[config.mk]
export PLATFORM = ihp-sg13g2
export DESIGN_NAME = inv_wave_sequencer
export DESIGN_NICKNAME = d
export VERILOG_FILES = /design/src/rtl/inv_wave_sequencer_pkg.sv /design/src/rtl/inv_popcount8.sv /design/src/rtl/inv_wave_sequencer.sv
export SDC_FILE = /design/constraint.sdc
export NUM_CORES = 1
export LEC_CHECK = 0
export BUFFER_PORTS_ARGS = -buffer_cell sg13g2_buf_2
export CAP_MARGIN = 20
export CORE_ASPECT_RATIO = 1.2
export CORE_MARGIN = 35
export CORE_UTILIZATION = 30
export DETAILED_ROUTE_END_ITERATION = 16
export MAX_ROUTING_LAYER = Metal4
export PLACE_DENSITY = 0.56
export SYNTH_ARGS = -nofsm -noshare
export SYNTH_HDL_FRONTEND = slang
export SYNTH_SLANG_ARGS = --single-unit
export TNS_END_PERCENT = 30
[constraint.sdc]
create_clock -name clk -period 2.5 [get_ports clk]
set_input_delay 0.125 -clock clk [delete_from_list [all_inputs] [get_ports clk]]
set_output_delay 0.125 -clock clk [all_outputs]
set_load 0.01 [all_outputs]
[src/rtl/inv_wave_sequencer_pkg.sv]
// inv_wave_sequencer_pkg: wave state encoding and per-level pattern/speed tables
package inv_wave_sequencer_pkg;
  localparam int N_INV = 24;
  localparam int ROWS = 3;
  typedef enum logic [2:0] {S_IDLE, S_DELAY, S_SPAWN, S_ACTIVE, S_CLEAR, S_FAIL} wave_state_t;
  function automatic logic [N_INV-1:0] pat(input logic [2:0] level);
    return level == 3'd0 ? 24'h0000FF : level == 3'd1 ? 24'h00FFFF : level == 3'd3 ? 24'hAA55AA : 24'hFFFFFF;
  endfunction
  function automatic logic [1:0] spd(input logic [2:0] level);
    return level == 3'd0 ? 2'd0 : level <= 3'd2 ? 2'd1 : level <= 3'd4 ? 2'd2 : 2'd3;
  endfunction
endpackage

[src/rtl/inv_popcount8.sv]
// inv_popcount8: combinational population count of one invader row
module inv_popcount8 (
  input  logic [7:0] din,
  output logic [3:0] cnt
);
  always_comb begin
    cnt = '0;
    for (int i = 0; i < 8; i++) cnt = cnt + {3'd0, din[i]};
  end
endmodule

[src/rtl/inv_wave_sequencer.sv]
// inv_wave_sequencer: runs one invader wave from level start through pre-roll,
// row-by-row spawn and play, ending in a held clear or fail result
module inv_wave_sequencer
  import inv_wave_sequencer_pkg::*;
#(
  parameter int PRE_TICKS = 4,
  parameter int ROW_W = 8
) (
  input  logic             clk,
  input  logic             clk_rst,
  input  logic             tick,
  input  logic             lvl_start,
  input  logic [2:0]       level,
  input  logic             hit_valid,
  input  logic [4:0]       hit_idx,
  input  logic             line_crossed,
  output logic [N_INV-1:0] inv_en,
  output logic [1:0]       speed_sel,
  output logic [4:0]       alive_count,
  output logic             wave_busy,
  output logic             wave_clear,
  output logic             wave_fail
);
  wave_state_t state_q, state_d;
  logic [N_INV-1:0] pat_q, pat_d, inv_en_q, inv_en_d, row_mask, hit_mask;
  logic [ROW_W-1:0] row_bits;
  logic [3:0] row_pop, cnt_q, cnt_d;
  logic [4:0] alive_q, alive_d;
  logic [1:0] spd_q, spd_d, row_q, row_d;
  logic busy_q, busy_d, clear_q, clear_d, fail_q, fail_d, spawn, hit_ok;

  inv_popcount8 u_pop (.din(row_bits), .cnt(row_pop));

  always_comb begin
    row_bits = row_q == 2'd0 ? pat_q[ROW_W-1:0] : row_q == 2'd1 ? pat_q[2*ROW_W-1:ROW_W] : pat_q[3*ROW_W-1:2*ROW_W];
    row_mask = {{(N_INV-ROW_W){1'b0}}, row_bits} << (ROW_W * row_q);
    hit_mask = hit_valid && hit_idx < 5'(N_INV) ? {{(N_INV-1){1'b0}}, 1'b1} << hit_idx : '0;
    hit_ok = |(hit_mask & inv_en_q);
    spawn = tick && state_q == S_SPAWN;
  end

  always_comb begin
    state_d = state_q;
    pat_d = pat_q;
    spd_d = spd_q;
    inv_en_d = inv_en_q;
    alive_d = alive_q;
    cnt_d = cnt_q;
    row_d = row_q;
    if (lvl_start) begin
      state_d = S_DELAY;
      pat_d = pat(level);
      spd_d = spd(level);
      inv_en_d = '0;
      alive_d = '0;
      cnt_d = 4'(PRE_TICKS);
      row_d = '0;
    end else begin
      case (state_q)
        S_DELAY: if (tick) begin
          cnt_d = cnt_q - 4'd1;
          state_d = cnt_q == 4'd1 ? S_SPAWN : S_DELAY;
          row_d = '0;
        end
        S_SPAWN, S_ACTIVE: if (line_crossed) state_d = S_FAIL;
        else begin
          // a hit is judged against the pre-spawn enables, so it can never kill a bit spawning this cycle
          inv_en_d = (inv_en_q & ~(hit_ok ? hit_mask : '0)) | (spawn ? row_mask : '0);
          alive_d = alive_q + (spawn ? {1'b0, row_pop} : 5'd0) - {4'd0, hit_ok};
          row_d = spawn ? row_q + 2'd1 : row_q;
          state_d = spawn && row_q == 2'(ROWS - 1) ? S_ACTIVE : state_q;
          if (state_q == S_ACTIVE && alive_d == 5'd0) begin
            state_d = S_CLEAR;
            inv_en_d = '0;
          end
        end
        default: ;
      endcase
    end
    busy_d = state_d inside {S_DELAY, S_SPAWN, S_ACTIVE};
    clear_d = state_d == S_CLEAR;
    fail_d = state_d == S_FAIL;
  end

  always_ff @(posedge clk or negedge clk_rst) begin
    if (!clk_rst) begin
      state_q <= S_IDLE;
      pat_q <= '0;
      spd_q <= '0;
      inv_en_q <= '0;
      alive_q <= '0;
      cnt_q <= '0;
      row_q <= '0;
      busy_q <= 1'b0;
      clear_q <= 1'b0;
      fail_q <= 1'b0;
    end else begin
      state_q <= state_d;
      pat_q <= pat_d;
      spd_q <= spd_d;
      inv_en_q <= inv_en_d;
      alive_q <= alive_d;
      cnt_q <= cnt_d;
      row_q <= row_d;
      busy_q <= busy_d;
      clear_q <= clear_d;
      fail_q <= fail_d;
    end
  end

  assign inv_en = inv_en_q;
  assign speed_sel = spd_q;
  assign alive_count = alive_q;
  assign wave_busy = busy_q;
  assign wave_clear = clear_q;
  assign wave_fail = fail_q;
endmodule

==> summary.md <==
| Metric | Value |
|---|---|
| CTS buffer count | `9` |
| Final period utilization | `82.9%` |
| P per Cell Area | `between 200 and 300 mW/mm2` |
| Die Area | `between 0.04 and 0.05 mm2` |
| Synth-to-layout area growth | `11.9%` |
| IO Count | `between 40 and 50` |
| Post-DP HPWL | `9250 um` |
| Post-synth top area share | `a little under half` |
| Die Y-Extent | `214 um` |
| Synth Cell Area | `between 0.005 and 0.006 mm2` |
| Quantity of I/O buffers inserted on ports | `47` |
| First-pass GRT wire length | `17800 um` |
| Pins over their fanout limit | `0` |
| Max transition margin | `approximately four fifths` |
| WL final | `11600 um` |
| Final ANT Viol Nets | `0` |
| Synth Instances | `317` |
| CTS tree | `done` |
| Worst-skew pair later-pin latency | `0.18 ns` |
| Most common cell after layout, fill and taps aside | `o21ai_1` |
| TAP cells | `0` |
| Die Wd | `around 190 um` |
| Critical Path RT | `2.54 ns` |
| Antenna cells | `0` |
| Clock transition at the registers of the reported paths | `around 0.03 ns` |
| Worst-Margin Slew | `0.494 ns` |
| Final RePlAce weighted congestion | `0.640` |
| Critical path capture point | `inv_en[12]$_DFFE_PN0P_` |
| CP Depth | `9` |
| Postcts setup bufs | `0` |
| Setup violators final | `0` |
| Sequential area share after synthesis | `46.3%` |
| Flop2flop setup slack | `around 0.43 ns` |
| Initial core utilization | `31.0%` |
| Root Buffer | `buf_8` |
| Setup Skew | `0.00451 ns` |
| Final hold violations | `0` |
| Fin crit period | `2.07 ns` |
| Mux contribution to synthesized area | `~5.3%` |
| XOR/XNOR share of the synthesized area | `around 2.5%` |
| Sink Count | `49` |
| Post-CTS sizing | `0` |
| Yosys warnings | `1` |
| Syn Nets | `331` |
| Compound-Gate Fraction of Synth Area | `between 10% and 20%` |
| Synthesized flop and latch total | `49` |
| Critical path endpoint category | `register` |
| DRC errors left | `0` |
| Startpoint Class | `register` |
| DR vias | `~2500` |
| Cts hold-fix bufs | `0` |
| Simple-Gate Fraction of Synth Area | `23.4%` |
| Top cells by area, synth | `dfrbpq_1 (46%), o21ai_1 (11%), mux2_1 (3.9%)` |
| Slew Limit Fails | `0` |
| Cell taking the most area after synthesis | `dfrbpq_1` |
| Status | `finished, final reports clean` |
| Average size of a mapped cell | `16.3 um2` |
| CP bufs+invs | `2` |
| Antenna violations before repair | `0` |
| Netlist cell types | `36` |
| Placeable core region | `0.0167 mm2` |
| Crit path kind | `register to register` |
| Gr ovfl total | `0` |
| Hold_ws | `between 0.1 and 0.15 ns` |
| Hold Crit Class | `input pin to async pin` |
| Most frequent cells in the layout | `o21ai_1 (62), dfrbpq_1 (49), buf_2 (47)` |
| Starting DRT DRC Count | `95` |
| Slowest stage delay, CP | `0.33 ns` |
| MaxCap Viol Count | `0` |
| H-tree depth | `3` |
| Terminus of the critical flop-to-flop path | `inv_en[12]$_DFFE_PN0P_` |
| Largest family of logic cells by synthesized area | `simple AND/OR/NAND/NOR gates` |
| Register area | `between 0.002 and 0.0025 mm2` |
| CP top delay family | `simple AND/OR/NAND/NOR gates` |
| Fillers | `approximately 1100` |
| Area of the multi-input gates | `0.00247 mm2` |
| Reg2Reg Depth | `9` |
| Crit Path Max Fanout | `7` |
| Crit-path slowest cell | `nand4_1` |
| Row count | `37` |
| Routed vias/inst | `6.41` |
| Crit. Startpoint | `state_q[1]$_DFF_PN0_` |
| RSZ-0062 raised after global routing | `false` |
| VDD IR max | `5.61 mV` |
| Layout cell share with drive strength beyond 1 | `between 10% and 20%` |
| Achievable Freq | `just under 0.5 GHz` |
| Vias in the first global route | `2681` |
| TNS Setup | `0 ns` |
| Drt pass-1 iters | `4` |
| WP data arrival | `~2.1 ns` |
| Critical R2R Launch | `state_q[1]$_DFF_PN0_` |
| CP Cell Sequence | `inv_4 -> nor4_2 -> nand4_1 -> xnor2_1 -> o21ai_1 -> nand4_1 -> nor2b_2 -> buf_1 -> o21ai_1` |
| Drt wl/cell | `29.9 um` |
| Leak | `702 nW` |
| Maximum clock path buffer count | `2` |
| Nets | `397` |
| Largest net degree at the start of global routing | `9` |
| GRT Overall Usage | `5.37%` |
## metal layers
metal   track usage (%)  up-vias  wire length [um]
Metal2             9.26     1157              5990
Metal4                0        0               137
Metal3             6.52       20              5480
Metal5                -        -                 0
Metal1                -     1310                 -
## stage by stage
| stage | worst slack (ns) | utilization, % | power (W) | area, um2 | cells |
|---|---|---|---|---|---|
| floorplan | 0.935 | - | 0.00116 | 5180 | 317 |
| global placement | 0.454 | 33.2 | 0.00119 | 5550 | 372 |
| detailed placement | 0.412 | 33.2 | 0.00119 | 5550 | 372 |
| CTS | 0.436 | 34.7 | 0.00167 | 5800 | 388 |
| global route | 0.236 | 34.7 | 0.00172 | 5800 | 388 |
| finish | 0.428 | 34.7 | 0.00166 | 5800 | 388 |
## state kept, by name (all words and copies together) (netlist names)
| register | count |
|---|---|
| alive_count | 5 |
| cnt_q | 4 |
| inv_en | 24 |
| pat_q | 6 |
| row_q | 2 |
| speed_sel | 2 |
| state_q | 3 |
| wave_busy | 1 |
| wave_clear | 1 |
| wave_fail | 1 |
## worst min path at each step
stage / from / end / depth (start not counted)
finish: clk_rst / alive_count[1]$_DFFE_PN0P_ / 1
global route: clk_rst / alive_count[1]$_DFFE_PN0P_ / 1
CTS: clk_rst / alive_count[1]$_DFFE_PN0P_ / 1
detailed placement: speed_sel[0]$_DFFE_PN0P_ / speed_sel[0]$_DFFE_PN0P_ / 2
global placement: speed_sel[0]$_DFFE_PN0P_ / speed_sel[0]$_DFFE_PN0P_ / 2
floorplan: clk_rst / alive_count[0]$_DFFE_PN0P_ / 0
## layout make-up
type / count / share of cell area (%)
inverter: 14 / 1.44
sequential: 49 / 41.4
clock buffer: 9 / 3.66
multi-input combinational: 239 / 42.6
timing repair buffer: 70 / 10.2
clock inverter: 7 / 0.657
## synth_stat cells
library cell	n
nor2_1	27
nand4_1	11
nand3_1	11
mux2_1	11
dfrbpq_1	49
a21o_1	4
or2_1	5
nor2b_2	3
a21oi_1	9
and3_1	5
nor3_1	6
nor4_1	2
inv_1	12
nand2b_1	4
buf_1	6
and2_1	9
buf_8	3
or3_1	6
buf_16	1
buf_2	1
a22oi_1	8
or4_1	1
xnor2_1	6
nor4_2	1
nor2b_1	12
inv_4	1
and4_1	1
buf_4	4
nand2_1	18
nand3b_1	6
mux4_1	2
a221oi_1	5
inv_2	1
o21ai_1	62
xor2_1	3
nor2_2	1
## kinds of logic (layout without fill, tap and decap cells)
kind of cell / after synthesis / count (layout)
xor gates and xnor gates: 9 / 9
DFF: 49 / 49
muxes: 13 / 13
buffers and inverters: 29 / 100
AOI/OAI and AO/OA: 88 / 88
and+or+nand+nor: 129 / 129
## power by group
| group | internal, W | switching (W) |
|---|---|---|
| logic | 0.0000400 | 0.0000651 |
| clock network | 0.000273 | 0.000204 |
| registers | 0.00107 | 0.0000109 |
Power figures use the tool's default switching activity.
